File: src/rtl/debounce_pkg.sv
// debounce_pkg: shared defaults and counter type for the key debouncer array
package debounce_pkg;
  localparam int N_KEYS_DEF = 4;
  localparam int CNT_W_DEF = 16;
  localparam int LONG_W_DEF = 24;
  localparam bit ACTIVE_LOW_DEF = 1'b1;
  typedef logic [CNT_W_DEF-1:0] cnt_t;
endpackage

File: src/rtl/debounce_chan.sv
// debounce_chan: one key channel -- 2-flop sync, stability counter, debounced level and edge pulses
// Ports: clk, rst (sync, active-high), key_i raw pin, key_state_o debounced level (1 = pressed),
// press_o / release_o one-cycle edge pulses, long_press_o one-cycle hold pulse.
// Long-press counting exists only when DEBOUNCE_LONG_PRESS_EN is defined; otherwise long_press_o is 0.
module debounce_chan
  import debounce_pkg::*;
#(
  parameter int CNT_W = CNT_W_DEF,
  parameter bit ACTIVE_LOW = ACTIVE_LOW_DEF,
  parameter int LONG_W = LONG_W_DEF
) (
  input  logic clk,
  input  logic rst,
  input  logic key_i,
  output logic key_state_o,
  output logic press_o,
  output logic release_o,
  output logic long_press_o
);
  logic s1_q, s_q, key_state_q, key_state_d, press_q, press_d, release_q, release_d, diff, flip;
  logic [CNT_W-1:0] cnt_q, cnt_d;
  // the counter saturating at all-ones is the "stable long enough" condition; it clears instead of wrapping
  always_comb begin
    diff = s_q ^ key_state_q;
    flip = diff & (&cnt_q);
    cnt_d = (diff && !flip) ? cnt_q + 1'b1 : '0;
    key_state_d = key_state_q ^ flip;
    press_d = flip & ~key_state_q;
    release_d = flip & key_state_q;
  end
  always_ff @(posedge clk)
    if (rst) begin
      s1_q <= 1'b0;
      s_q <= 1'b0;
      cnt_q <= '0;
      key_state_q <= 1'b0;
      press_q <= 1'b0;
      release_q <= 1'b0;
    end else begin
      s1_q <= key_i ^ ACTIVE_LOW;
      s_q <= s1_q;
      cnt_q <= cnt_d;
      key_state_q <= key_state_d;
      press_q <= press_d;
      release_q <= release_d;
    end
  assign key_state_o = key_state_q;
  assign press_o = press_q;
  assign release_o = release_q;
`ifdef DEBOUNCE_LONG_PRESS_EN
  logic [LONG_W-1:0] lcnt_q, lcnt_d;
  logic long_q, long_d, held;
  // held excludes the release edge so a release landing on the threshold cycle never pulses
  always_comb begin
    held = key_state_q & key_state_d;
    lcnt_d = !held ? '0 : (&lcnt_q) ? lcnt_q : lcnt_q + 1'b1;
    long_d = held && (lcnt_q == ~LONG_W'(1));
  end
  always_ff @(posedge clk)
    if (rst) begin
      lcnt_q <= '0;
      long_q <= 1'b0;
    end else begin
      lcnt_q <= lcnt_d;
      long_q <= long_d;
    end
  assign long_press_o = long_q;
`else
  logic unused_long;
  assign unused_long = ^LONG_W;
  assign long_press_o = 1'b0;
`endif
endmodule

File: src/rtl/debouncer_array.sv
// debouncer_array: N_KEYS independent debounced key channels with press/release/long-press pulses
// Ports: clk, rst (sync, active-high), key_i raw pins, key_state_o debounced levels,
// press_o / release_o / long_press_o per-key pulses, any_pressed_o OR of all levels.
// Optional feature macro: DEBOUNCE_LONG_PRESS_EN.
module debouncer_array
  import debounce_pkg::*;
#(
  parameter int N_KEYS = N_KEYS_DEF,
  parameter int CNT_W = CNT_W_DEF,
  parameter bit ACTIVE_LOW = ACTIVE_LOW_DEF,
  parameter int LONG_W = LONG_W_DEF
) (
  input  logic              clk,
  input  logic              rst,
  input  logic [N_KEYS-1:0] key_i,
  output logic [N_KEYS-1:0] key_state_o,
  output logic [N_KEYS-1:0] press_o,
  output logic [N_KEYS-1:0] release_o,
  output logic              any_pressed_o,
  output logic [N_KEYS-1:0] long_press_o
);
  for (genvar i = 0; i < N_KEYS; i++) begin : g_chan
    debounce_chan #(
      .CNT_W(CNT_W),
      .ACTIVE_LOW(ACTIVE_LOW),
      .LONG_W(LONG_W)
    ) u_chan (
      .clk(clk),
      .rst(rst),
      .key_i(key_i[i]),
      .key_state_o(key_state_o[i]),
      .press_o(press_o[i]),
      .release_o(release_o[i]),
      .long_press_o(long_press_o[i])
    );
  end
  assign any_pressed_o = |key_state_o;
endmodule

File: config.mk
export PLATFORM = ihp-sg13g2
export DESIGN_NAME = debouncer_array
export DESIGN_NICKNAME = d
export VERILOG_FILES = /design/src/rtl/debounce_pkg.sv /design/src/rtl/debounce_chan.sv /design/src/rtl/debouncer_array.sv
export SDC_FILE = /design/constraint.sdc
export NUM_CORES = 1
export LEC_CHECK = 0
export BUFFER_PORTS_ARGS = -buffer_cell sg13g2_buf_1
export CAP_MARGIN = 10
export CELL_PAD_IN_SITES_DETAIL_PLACEMENT = 0
export CELL_PAD_IN_SITES_GLOBAL_PLACEMENT = 1
export CORE_ASPECT_RATIO = 1.1
export CORE_UTILIZATION = 51
export CTS_BUF_LIST = sg13g2_buf_4 sg13g2_buf_8
export CTS_CLUSTER_DIAMETER = 150
export DETAILED_ROUTE_END_ITERATION = 6
export GPL_TIMING_DRIVEN = 0
export MAX_ROUTING_LAYER = Metal4
export PLACE_DENSITY_LB_ADDON = 0.1
export SETUP_SLACK_MARGIN = 0.2
export SYNTH_ARGS = -nofsm -noshare
export SYNTH_HDL_FRONTEND = slang
export SYNTH_HIERARCHICAL = 1
export SYNTH_SLANG_ARGS = --single-unit
File: constraint.sdc
create_clock -name clk -period 1.5 [get_ports clk]
set_input_delay 0.15 -clock clk [delete_from_list [all_inputs] [get_ports clk]]
set_output_delay 0.15 -clock clk [all_outputs]
set_load 0.05 [all_outputs]
File: ihp-sg13g2_excerpts/config.mk
# Some lines of ihp-sg13g2/config.mk
# A value set with ?= is a default, which the design's own settings replace.
export DONT_USE_CELLS += \
sg13g2_lgcp_1 \
sg13g2_sighold \
sg13g2_slgcp_1 \
sg13g2_dfrbp_2
export IO_PLACER_V ?= Metal2
export IO_PLACER_H ?= Metal3
export MIN_ROUTING_LAYER    ?= Metal2
export MAX_ROUTING_LAYER    ?= Metal5
File: ihp-sg13g2_excerpts/tech.lef
# Some lines of ihp-sg13g2/lef/sg13g2_tech.lef
LAYER Metal1
  TYPE ROUTING ;
  DIRECTION HORIZONTAL ;
  PITCH 0.42 ;
  WIDTH 0.16 ;
END Metal1
LAYER Metal2
  TYPE ROUTING ;
  DIRECTION VERTICAL ;
  PITCH 0.48 ;
  WIDTH 0.20 ;
END Metal2
LAYER Metal3
  TYPE ROUTING ;
  DIRECTION HORIZONTAL ;
  PITCH 0.42 ;
  WIDTH 0.20 ;
END Metal3
LAYER Metal4
  TYPE ROUTING ;
  DIRECTION VERTICAL ;
  PITCH 0.48 ;
  WIDTH 0.20 ;
END Metal4
LAYER Metal5
  TYPE ROUTING ;
  DIRECTION HORIZONTAL ;
  PITCH 0.42 ;
  WIDTH 0.20 ;
END Metal5
# Some lines of ihp-sg13g2/lef/sg13g2_stdcell.lef
SITE CoreSite
  CLASS CORE ;
  SIZE 0.48 BY 3.78 ;
END CoreSite
File: ihp-sg13g2_excerpts/setRC.tcl
# Some lines of ihp-sg13g2/setRC.tcl
# Resistance in kohm and capacitance in pF, per um of wire. Final timing uses extracted values instead.
set_layer_rc -layer Metal2 -resistance 2.53519E-03 -capacitance 1.69121E-04
set_layer_rc -layer Metal3 -resistance 1.54329E-03 -capacitance 1.82832E-04
set_layer_rc -layer Metal4 -resistance 6.31424E-04 -capacitance 1.66454E-04
set_layer_rc -layer Metal5 -resistance 6.84051E-04 -capacitance 8.57431E-05
set_wire_rc -signal -resistance 2.07259E-03 -capacitance 1.73072E-04
set_wire_rc -clock -resistance 2.48603E-03 -capacitance 1.44812E-04
File: ihp-sg13g2_excerpts/cells.lib
/* An excerpt, not the whole library; the values are those that the flow read. It holds, for a
   selection of cell families, the type with the most total area after synthesis. It also covers
   part of the worst setup path after synthesis. Delay tables are given for some arcs of that path,
   cut to the rows and columns near its slews and loads. Where several tables fit an arc's edges,
   the slowest sets its delay; tables that set no delay on this path are left out. Further tables
   are examples, with their first few index points only. Everything else is left out. */
/* ihp-sg13g2/lib/sg13g2_stdcell_typ_1p20V_25C.lib */
library (sg13g2_stdcell_typ_1p20V_25C) {
  delay_model : table_lookup;
  capacitive_load_unit (1,pf);
  leakage_power_unit : "1pW";
  time_unit : "1ns";
  voltage_unit : "1V";
  nom_temperature : 25;
  nom_voltage : 1.2;
  operating_conditions (sg13g2_stdcell_typ_1p20V_25C) {
    process : 1;
    temperature : 25;
    voltage : 1.2;
  }
  power_lut_template (POWER_7x7ds1) {
    variable_1 : input_transition_time;
    variable_2 : total_output_net_capacitance;
  }
  lu_table_template (TIMING_DELAY_7x7ds1) {
    variable_1 : input_net_transition;
    variable_2 : total_output_net_capacitance;
  }
  power_lut_template (passive_POWER_7x1ds1) {
    variable_1 : input_transition_time;
  }
  cell (sg13g2_a21o_2) {
    area : 14.5152;
    pin (X) {
      direction : "output";
      function : "((A1*A2)+B1)";
      max_capacitance : 0.6;
      timing () {
        related_pin : "B1";
        timing_sense : positive_unate;
        timing_type : combinational;
        when : "(A1 * !A2)";
        cell_fall (TIMING_DELAY_7x7ds1) {
          index_1 ("0.0186, 0.0966, 0.174");
          index_2 ("0.001, 0.0468, 0.078");
          values ( \
            "0.115742, 0.192986, 0.230511", \
            "0.149941, 0.227516, 0.265274", \
            "0.178189, 0.256936, 0.294778" \
          );
        }
      }
    }
    pin (A1) {
      direction : "input";
      capacitance : 0.00289873;
    }
    pin (A2) {
      direction : "input";
      capacitance : 0.00289238;
    }
    pin (B1) {
      direction : "input";
      capacitance : 0.00274853;
    }
  }
  cell (sg13g2_buf_1) {
    area : 7.2576;
    pin (X) {
      direction : "output";
      function : "A";
      max_capacitance : 0.3;
      timing () {
        related_pin : "A";
        timing_sense : positive_unate;
        timing_type : combinational;
        cell_fall (TIMING_DELAY_7x7ds1) {
          index_1 ("0.0186, 0.0966");
          index_2 ("0.001, 0.0234");
          values ( \
            "0.0526983, 0.107891", \
            "0.0854813, 0.142136" \
          );
        }
      }
    }
    pin (A) {
      direction : "input";
      capacitance : 0.00226339;
    }
  }
  cell (sg13g2_dfrbpq_1) {
    area : 48.9888;
    cell_leakage_power : 510.516;
    pin (Q) {
      direction : "output";
      function : "IQ";
      max_capacitance : 0.3;
      timing () {
        related_pin : "CLK";
        timing_sense : non_unate;
        timing_type : rising_edge;
        cell_rise (TIMING_DELAY_7x7ds1) {
          index_1 ("0.0186, 0.0966");
          index_2 ("0.039, 0.0648");
          values ( \
            "0.264872, 0.336742", \
            "0.303134, 0.374646" \
          );
        }
      }
    }
    pin (CLK) {
      direction : "input";
      capacitance : 0.00276968;
      internal_power () {
        rise_power (passive_POWER_7x1ds1) {
          index_1 ("0.0186, 0.0966, 0.174");
          values ( \
            "0.0110468, 0.0106605, 0.0106869" \
          );
        }
      }
    }
    pin (D) {
      direction : "input";
      capacitance : 0.00141962;
    }
    pin (RESET_B) {
      direction : "input";
      capacitance : 0.00508666;
    }
    ff (IQ,IQN) {
      clear : "RESET_B'";
      clocked_on : "CLK";
      next_state : "D";
    }
  }
  cell (sg13g2_nand2b_1) {
    area : 9.072;
    pin (Y) {
      direction : "output";
      function : "!(!A_N*B)";
      max_capacitance : 0.3;
      timing () {
        related_pin : "B";
        timing_sense : negative_unate;
        timing_type : combinational;
        cell_fall (TIMING_DELAY_7x7ds1) {
          index_1 ("0.174, 0.3294");
          index_2 ("0.001, 0.0234");
          values ( \
            "0.0754259, 0.198831", \
            "0.0940075, 0.24977" \
          );
        }
      }
    }
    pin (A_N) {
      direction : "input";
      capacitance : 0.00224218;
    }
    pin (B) {
      direction : "input";
      capacitance : 0.00302537;
    }
  }
  cell (sg13g2_nor2_1) {
    area : 7.2576;
    cell_leakage_power : 82.9235;
    pin (Y) {
      direction : "output";
      function : "!(A+B)";
      max_capacitance : 0.3;
      timing () {
        related_pin : "A";
        timing_sense : negative_unate;
        timing_type : combinational;
        cell_rise (TIMING_DELAY_7x7ds1) {
          index_1 ("0.0186, 0.0966");
          index_2 ("0.001, 0.0234");
          values ( \
            "0.0419479, 0.172917", \
            "0.0656106, 0.20404" \
          );
        }
      }
    }
    pin (A) {
      direction : "input";
      capacitance : 0.00304068;
    }
    pin (B) {
      direction : "input";
      capacitance : 0.00291906;
    }
  }
  cell (sg13g2_xnor2_1) {
    area : 14.5152;
    cell_leakage_power : 194.767;
    pin (Y) {
      direction : "output";
      function : "!(A^B)";
      max_capacitance : 0.3;
      internal_power () {
        related_pin : "B";
        rise_power (POWER_7x7ds1) {
          index_1 ("0.0186, 0.0966");
          index_2 ("0.001, 0.0234");
          values ( \
            "0.00795466, 0.0079216", \
            "0.00761747, 0.00777512" \
          );
        }
      }
    }
    pin (A) {
      direction : "input";
      capacitance : 0.00562179;
    }
    pin (B) {
      direction : "input";
      capacitance : 0.00508831;
    }
  }
}
After elaboration in Yosys (flattened, before gate mapping)
Cells that the tools add are included.

storage, ports and cells
  flip-flop bits (word level) = 84
  bits in latches = 0
  memory bits (writable) = 0
  bits in read-only memories = 0
  output and inout bits = 17
  memories kept = 0

operators by class
  add/subtract/negate cells = 4
  multipliers = 0
  divide/modulo/power cells = 0
  order comparisons = 0
  equality and inequality tests = 0
  shifts and indexed selects = 0
  multiplexer cells = 0
  bitwise operators = 32
  reductions and logical operators = 17

operators by type and width
  kind                                            count
  adder 16 x 1 -> 16 bit (second input constant)  4
  AND reduction 16 bit                            4
  bitwise AND 1 bit                               12
  inverter 1 bit                                  12
  OR reduction 2 bit                              4
  bitwise XOR 1 bit                               8
  logical AND 1 bit                               4
  zero test 1 bit                                 4
  OR reduction 4 bit                              1

Logic depth before layout (Yosys ltp)
  depth after elaboration = 6
  mapped depth = 6
  mapped depth without buffers = 4

Cells and area by module
The synthesis kept the hierarchy.

modules (own cells, without submodules)
  module           times used  cells each  area an instance (sq um)
  debounce_chan    4           99          1818.0
  debouncer_array  1           1           14.5

Worst setup path before layout
No wires, ideal clock.

  path kind = register to register
  start = register g_chan[2].u_chan.key_state_q
  end = register g_chan[2].u_chan.cnt_q[3]
  arrival time = 951 ps
  data required time = 1379 ps
  setup slack = 428 ps
  stages on the path, launching flop included = 7
  cell sequence = dfrbpq_1 nand2b_1 a21o_1 buf_1 a21o_2 buf_8 nor2_1

on the way
  word-level cells in the longest chain between the ends = 6

RTL lines
  what                              line                 text
  start, declared                   debounce_chan.sv:20  logic s1_q, s_q, key_state_q, key_state_d, press_q, press_d, release_q, release_d, diff, flip;
  start signal, assigned            debounce_chan.sv:43  key_state_q <= key_state_d;
  bitwise XOR 1 bit (*)             debounce_chan.sv:24  diff = s_q ^ key_state_q;
  bitwise AND 1 bit                 debounce_chan.sv:25  flip = diff & (&cnt_q);
  zero test 1 bit                   debounce_chan.sv:26  cnt_d = (diff && !flip) ? cnt_q + 1'b1 : '0;
  logical AND 1 bit (*)             debounce_chan.sv:26
  inverter 1 bit (no line) (*)      --
  OR reduction 2 bit (no line) (*)  --
  end signal, assigned              debounce_chan.sv:42  cnt_q <= cnt_d;
  end, declared                     debounce_chan.sv:21  logic [CNT_W-1:0] cnt_q, cnt_d;

Every way passes the cells marked *; elsewhere a longest branch is shown, timed or not.
A chain may end at the register's enable or synchronous reset.

Final worst setup path
  start = register g_chan[0].u_chan.cnt_q[0]
  end = register g_chan[0].u_chan.press_q

on the way
  word-level cells in the longest chain between the ends = 3

RTL lines
  what                    line                 text
  start, declared         debounce_chan.sv:21
  start signal, assigned  debounce_chan.sv:42
  AND reduction 16 bit    debounce_chan.sv:25
  bitwise AND 1 bit       debounce_chan.sv:25
  bitwise AND 1 bit       debounce_chan.sv:28  press_d = flip & ~key_state_q;
  end signal, assigned    debounce_chan.sv:44  press_q <= press_d;
  end, declared           debounce_chan.sv:20

Every way passes these cells.

Cells and area after synthesis, for the excerpt's cell types
cells by type
  cell type                      count  total area (sq um)
  dfrbpq_1                       84     4115.1
  xnor2_1                        48     696.7
  nor2_1                         76     551.6
  nand2b_1                       8      72.6
  a21o_2                         4      58.1
  buf_1                          8      58.1
  types not in the excerpt (18)  169    1734.6
  total                          397    7286.6

Worst setup path after synthesis, arc by arc
No wires, ideal clock.

launch
  path kind = register to register
  clock arrival at the launching flip-flop = 0.0000 ns

arcs
  cell type  pins      edge in and out  input slew (ns)  load capacitance (pF)  arc delay (ns)
  dfrbpq_1   CLK to Q  rise to rise     0.0000           0.0603                 0.3152
  nand2b_1   B to Y    rise to fall     0.2510           0.0058                 0.1145
  a21o_1     A2 to X   fall to fall     0.0743           0.0022                 0.1265
  buf_1      A to X    fall to fall     0.0258           0.0207                 0.1043
  a21o_2     B1 to X   fall to fall     0.0719           0.0115                 0.1569
  buf_8      A to X    fall to fall     0.0437           0.0332                 0.0864
  nor2_1     A to Y    fall to rise     0.0287           0.0014                 0.0474

at the end point
  arrival time = 0.9512 ns
  data required time = 1.3789 ns
  setup slack = 0.4277 ns

==> report_table.html <==
<table>
<tr><th>Metric</th><th>Value</th></tr>
<tr><th colspan="2">Place</th></tr>
<tr><td>Global placement routability congestion</td><td>0.609</td></tr>
<tr><td>Number of buffers inserted by port buffering</td><td>18</td></tr>
<tr><td>DP Area</td><td>0.00811 mm2</td></tr>
<tr><td>HPWL after detailed placement</td><td>6750 um</td></tr>
<tr><th colspan="2">Power</th></tr>
<tr><td>Internal Pwr Total</td><td>0.00390 W</td></tr>
<tr><td>Portion of total power attributed to combinational logic</td><td>1.9%</td></tr>
<tr><td>Switch share</td><td>14.2%</td></tr>
<tr><td>Portion of total power attributed to the clock network</td><td>31.0%</td></tr>
<tr><td>Post-layout power</td><td>0.00454 W</td></tr>
<tr><td>Leakage</td><td>341 nW</td></tr>
<tr><td>VDD IR-drop max</td><td>7360 uV</td></tr>
<tr><td>Flop pwr share</td><td>67.1%</td></tr>
<tr><td>Net Switching</td><td>0.000643 W</td></tr>
<tr><td>Power per cell area</td><td>515 mW/mm2</td></tr>
<tr><th colspan="2">Timing</th></tr>
<tr><td># setup viols final</td><td>0</td></tr>
<tr><td>Worst slew slack as a fraction of its limit</td><td>90.7%</td></tr>
<tr><td>Period Utilization, post-route</td><td>81.2%</td></tr>
<tr><td>Number of max-fanout violations in the final report</td><td>1</td></tr>
<tr><td>Minimum hold slack</td><td>0.0887 ns</td></tr>
<tr><td>Number of max-slew violations in the final report</td><td>0</td></tr>
<tr><td>Maximum frequency from static timing analysis</td><td>821 MHz</td></tr>
<tr><td>Final hold vios</td><td>0</td></tr>
<tr><td>Transition time at the pin with the least slew margin</td><td>0.234 ns</td></tr>
<tr><td>Fin Clk Skew</td><td>0.00396 ns</td></tr>
<tr><td>Final Critical Period</td><td>1.22 ns</td></tr>
<tr><td>RSZ-0062 raised after global routing</td><td>true</td></tr>
<tr><th colspan="2">Drt</th></tr>
<tr><td>Routed wire length on Metal4</td><td>137 um</td></tr>
<tr><td>WL/cell</td><td>16.7 um</td></tr>
<tr><td>Final routed DRC violation total</td><td>0</td></tr>
<tr><td>DRT Metal2 WL</td><td>5180 um</td></tr>
<tr><td>Aggregate routed wire length</td><td>9320 um</td></tr>
<tr><td>Routed Metal3 length</td><td>4010 um</td></tr>
<tr><td>Via count</td><td>2755</td></tr>
<tr><td>Pre-antenna DRT Iters</td><td>4</td></tr>
<tr><td>Iter 0 DRT Violations</td><td>109</td></tr>
<tr><td>Ratio of routed vias to standard cells</td><td>4.93</td></tr>
<tr><td>Post-route ant nets</td><td>0</td></tr>
<tr><th colspan="2">Worst setup path</th></tr>
<tr><td>Worst path required time</td><td>1.68 ns</td></tr>
<tr><td>CP max FO</td><td>8</td></tr>
<tr><td>Startpoint kind of the worst setup timing path</td><td>flip-flop</td></tr>
<tr><td>Crit path arrival time</td><td>1.40 ns</td></tr>
<tr><td>Nature of the critical path endpoint</td><td>flip-flop</td></tr>
<tr><td>Critical path start-end classification</td><td>flip-flop to flip-flop</td></tr>
<tr><th colspan="2">Logic synthesis</th></tr>
<tr><td>Share of the synthesized area in the top cell type</td><td>56.5%</td></tr>
<tr><td>Cell taking the most area after synthesis</td><td>dfrbpq_1</td></tr>
<tr><td>Count of synthesis-stage warnings from yosys</td><td>7</td></tr>
<tr><td>Post-synthesis register bit count</td><td>84</td></tr>
<tr><td>Syn Std Cell Area</td><td>0.00729 mm2</td></tr>
<tr><td>Synthesized area divided by synthesized cell count</td><td>18.4 um2</td></tr>
<tr><td>Distinct cell type count after synthesis</td><td>24</td></tr>
<tr><td>Seq/Total Area, Yosys</td><td>56.5%</td></tr>
<tr><td>Synthesized netlist cell count</td><td>397</td></tr>
<tr><td>Area contributors post-synth</td><td>dfrbpq_1 56%, xnor2_1 9.6%, nor2_1 7.6%, nor3_1 2.5%, nand2_1 2.4%</td></tr>
<tr><th colspan="2">Floorplan</th></tr>
<tr><td>Die Width</td><td>149 um</td></tr>
<tr><td>I/O pins</td><td>23</td></tr>
<tr><td>Floorplan die area</td><td>0.0239 mm2</td></tr>
<tr><td>Row cnt</td><td>32</td></tr>
<tr><td>Initial core utilization</td><td>53.2%</td></tr>
<tr><td>Number of tap cells added at floorplan</td><td>0</td></tr>
<tr><td>Vertical die dimension</td><td>160 um</td></tr>
<tr><td>Core Box Area</td><td>0.0137 mm2</td></tr>
<tr><th colspan="2">Final layout</th></tr>
<tr><td>Flip-flop and latch area</td><td>0.00412 mm2</td></tr>
<tr><td>Filler instances</td><td>697</td></tr>
<tr><td>Share of layout cells above drive strength 1</td><td>9.66%</td></tr>
<tr><td>Count of antenna diodes in the layout</td><td>0</td></tr>
<tr><td>Cell area after layout</td><td>0.00881 mm2</td></tr>
<tr><td>Area occupied by multi-input gates</td><td>0.00284 mm2</td></tr>
<tr><td>Post-layout util</td><td>64.3%</td></tr>
<tr><td>Number of nets in the layout</td><td>555</td></tr>
<tr><td>Top library cells by usage in the layout, fill and taps aside</td><td>84 x dfrbpq_1, 84 x tiehi, 76 x nor2_1, 48 x xnor2_1, 46 x buf_1</td></tr>
<tr><td>Area Overhead vs Synth</td><td>21.0%</td></tr>
<tr><th colspan="2">Clock tree</th></tr>
<tr><td>Root buffer cell</td><td>buf_4</td></tr>
<tr><td>CTS H-tree lvls</td><td>4</td></tr>
<tr><td>Number of buffers inserted during clock tree synthesis</td><td>17</td></tr>
<tr><td>Clock latency at the later pin of the worst-skew pair</td><td>0.33 ns</td></tr>
<tr><td>TritonCTS clock tree</td><td>built</td></tr>
<tr><td>Clock sink count</td><td>84</td></tr>
<tr><td>Clock Path Buffers</td><td>2</td></tr>
<tr><td>Clock slew seen by the registers of the worst setup and hold paths</td><td>0.03 ns</td></tr>
<tr><th colspan="2">Run status</th></tr>
<tr><td>Failing checks</td><td>fanout limit</td></tr>
<tr><td>Result of the run</td><td>finished with violations</td></tr>
<tr><th colspan="2">Global route</th></tr>
<tr><td>Number of global-route vias before repair</td><td>2922</td></tr>
<tr><td>First-pass GRT wire length</td><td>16300 um</td></tr>
<tr><td>Largest net degree at the start of global routing</td><td>17</td></tr>
<tr><td>GRT Overall Usage</td><td>8.10%</td></tr>
<tr><td>Initial antenna violation count</td><td>0</td></tr>
<tr><td>Total congestion overflow after global routing</td><td>0</td></tr>
<tr><th colspan="2">Hold path</th></tr>
<tr><td>Worst min-delay path class</td><td>input pin to flip-flop</td></tr>
<tr><th colspan="2">Run</th></tr>
<tr><td>Count of max-cap constraint violations</td><td>0</td></tr>
</table>
==> final cells by class <==
| cell class | count | area share (%) |
|---|---|---|
| multi-input cells | 269 | 32.2 |
| tie cells | 88 | 7.25 |
| repair buffers | 53 | 5.06 |
| plain buffers | 16 | 2.39 |
| clock inverters | 12 | 0.741 |
| flip-flops and latches | 84 | 46.7 |
| inverters | 20 | 1.24 |
| clock buffers | 17 | 4.45 |
==> per-stage QoR <==
step | cells | worst slack [ns] | TNS [ns]
CTS | 549 | 0.174 | 0
global route | 559 | 0.181 | 0
global placement | 495 | 0.261 | 0
finish | 559 | 0.283 | 0
detailed placement | 511 | -0.0881 | -1.23
floorplan | 477 | 0.428 | 0
==> power by group through the flow <==
stage                     Sequential [W]  Combinational, W  Clock, W
after floorplan                  0.00308         0.0000570         0
after global placement           0.00308         0.0000697         0
after detailed placement         0.00308         0.0000742         0
after CTS                        0.00304         0.0000810   0.00145
after global routing             0.00304         0.0000971   0.00156
final                            0.00305         0.0000847   0.00141
==> critical path, stage by stage (launching register included) <==
cell      delay, ns
dfrbpq_1       0.23
nand4_1        0.16
buf_4          0.12
buf_2          0.12
nor3_2         0.14
nand4_1        0.18
nor3_2         0.13
==> registers in the layout, summed over array words and instances (netlist names) <==
register and flops:
g_chan.u_chan/release_o 4, g_chan.u_chan/key_state_o 4, g_chan.u_chan/press_o 4, g_chan.u_chan/cnt_q 64, g_chan.u_chan/s_q 4, g_chan.u_chan/s1_q 4
==> cell usage after synthesis <==
master    instances
dfrbpq_1         84
nor2_1           76
xnor2_1          48
nand2_1          24
inv_1            20
nor3_1           20
nand4_1          16
nor4_1           16
nand3_1          12
nor2b_1          12
buf_1             8
mux2_1            8
nand2b_1          8
xor2_1            8
a21o_1            4
a21o_2            4
and2_1            4
buf_4             4
buf_8             4
nor2_2            4
nor4_2            4
tiehi             4
tielo             4
or4_1             1
==> worst paths after layout <==
kind                             startpoint                        to  slack [ns]  cells after the start
setup reg to reg  g_chan[0].u_chan/cnt_q[0]  g_chan[0].u_chan/press_o        0.28                      6
setup / recovery  g_chan[0].u_chan/cnt_q[0]  g_chan[0].u_chan/press_o        0.28                      6
hold / removal                          rst  g_chan[2].u_chan/press_o        0.09                      3
hold reg to reg       g_chan[3].u_chan/s1_q      g_chan[3].u_chan/s_q        0.26                      1
==> cells by family (layout without fill, tap and decap cells) <==
logic type,after synthesis,after routing,synth area share (%)
and+or+nand+nor,197,197,23.7
xor gates and xnor gates,56,56,11.2
muxes,8,8,1.99
buffers and inverters,36,118,4.38
DFF,84,84,56.5
AOI/OAI and AO/OA,8,8,1.49
other,8,88,0.797
==> repair_timing <==
item                       CTS  global route
hold endpoints to repair     4             0
gates resized for setup      1            15
hold buffers                 4             0
setup endpoints to repair   34            38
setup buffers                5            10
pin swaps                    4             6
==> routing by layer <==
metal	part of all wire (%)	up-vias	global-route usage, %
Metal5	0	-	-
Metal4	1.5	0	0
Metal3	43	23	9.30
Metal2	56	1141	14.7
Metal1	-	1591	-
No activity file was read; power rests on OpenSTA's default activity.
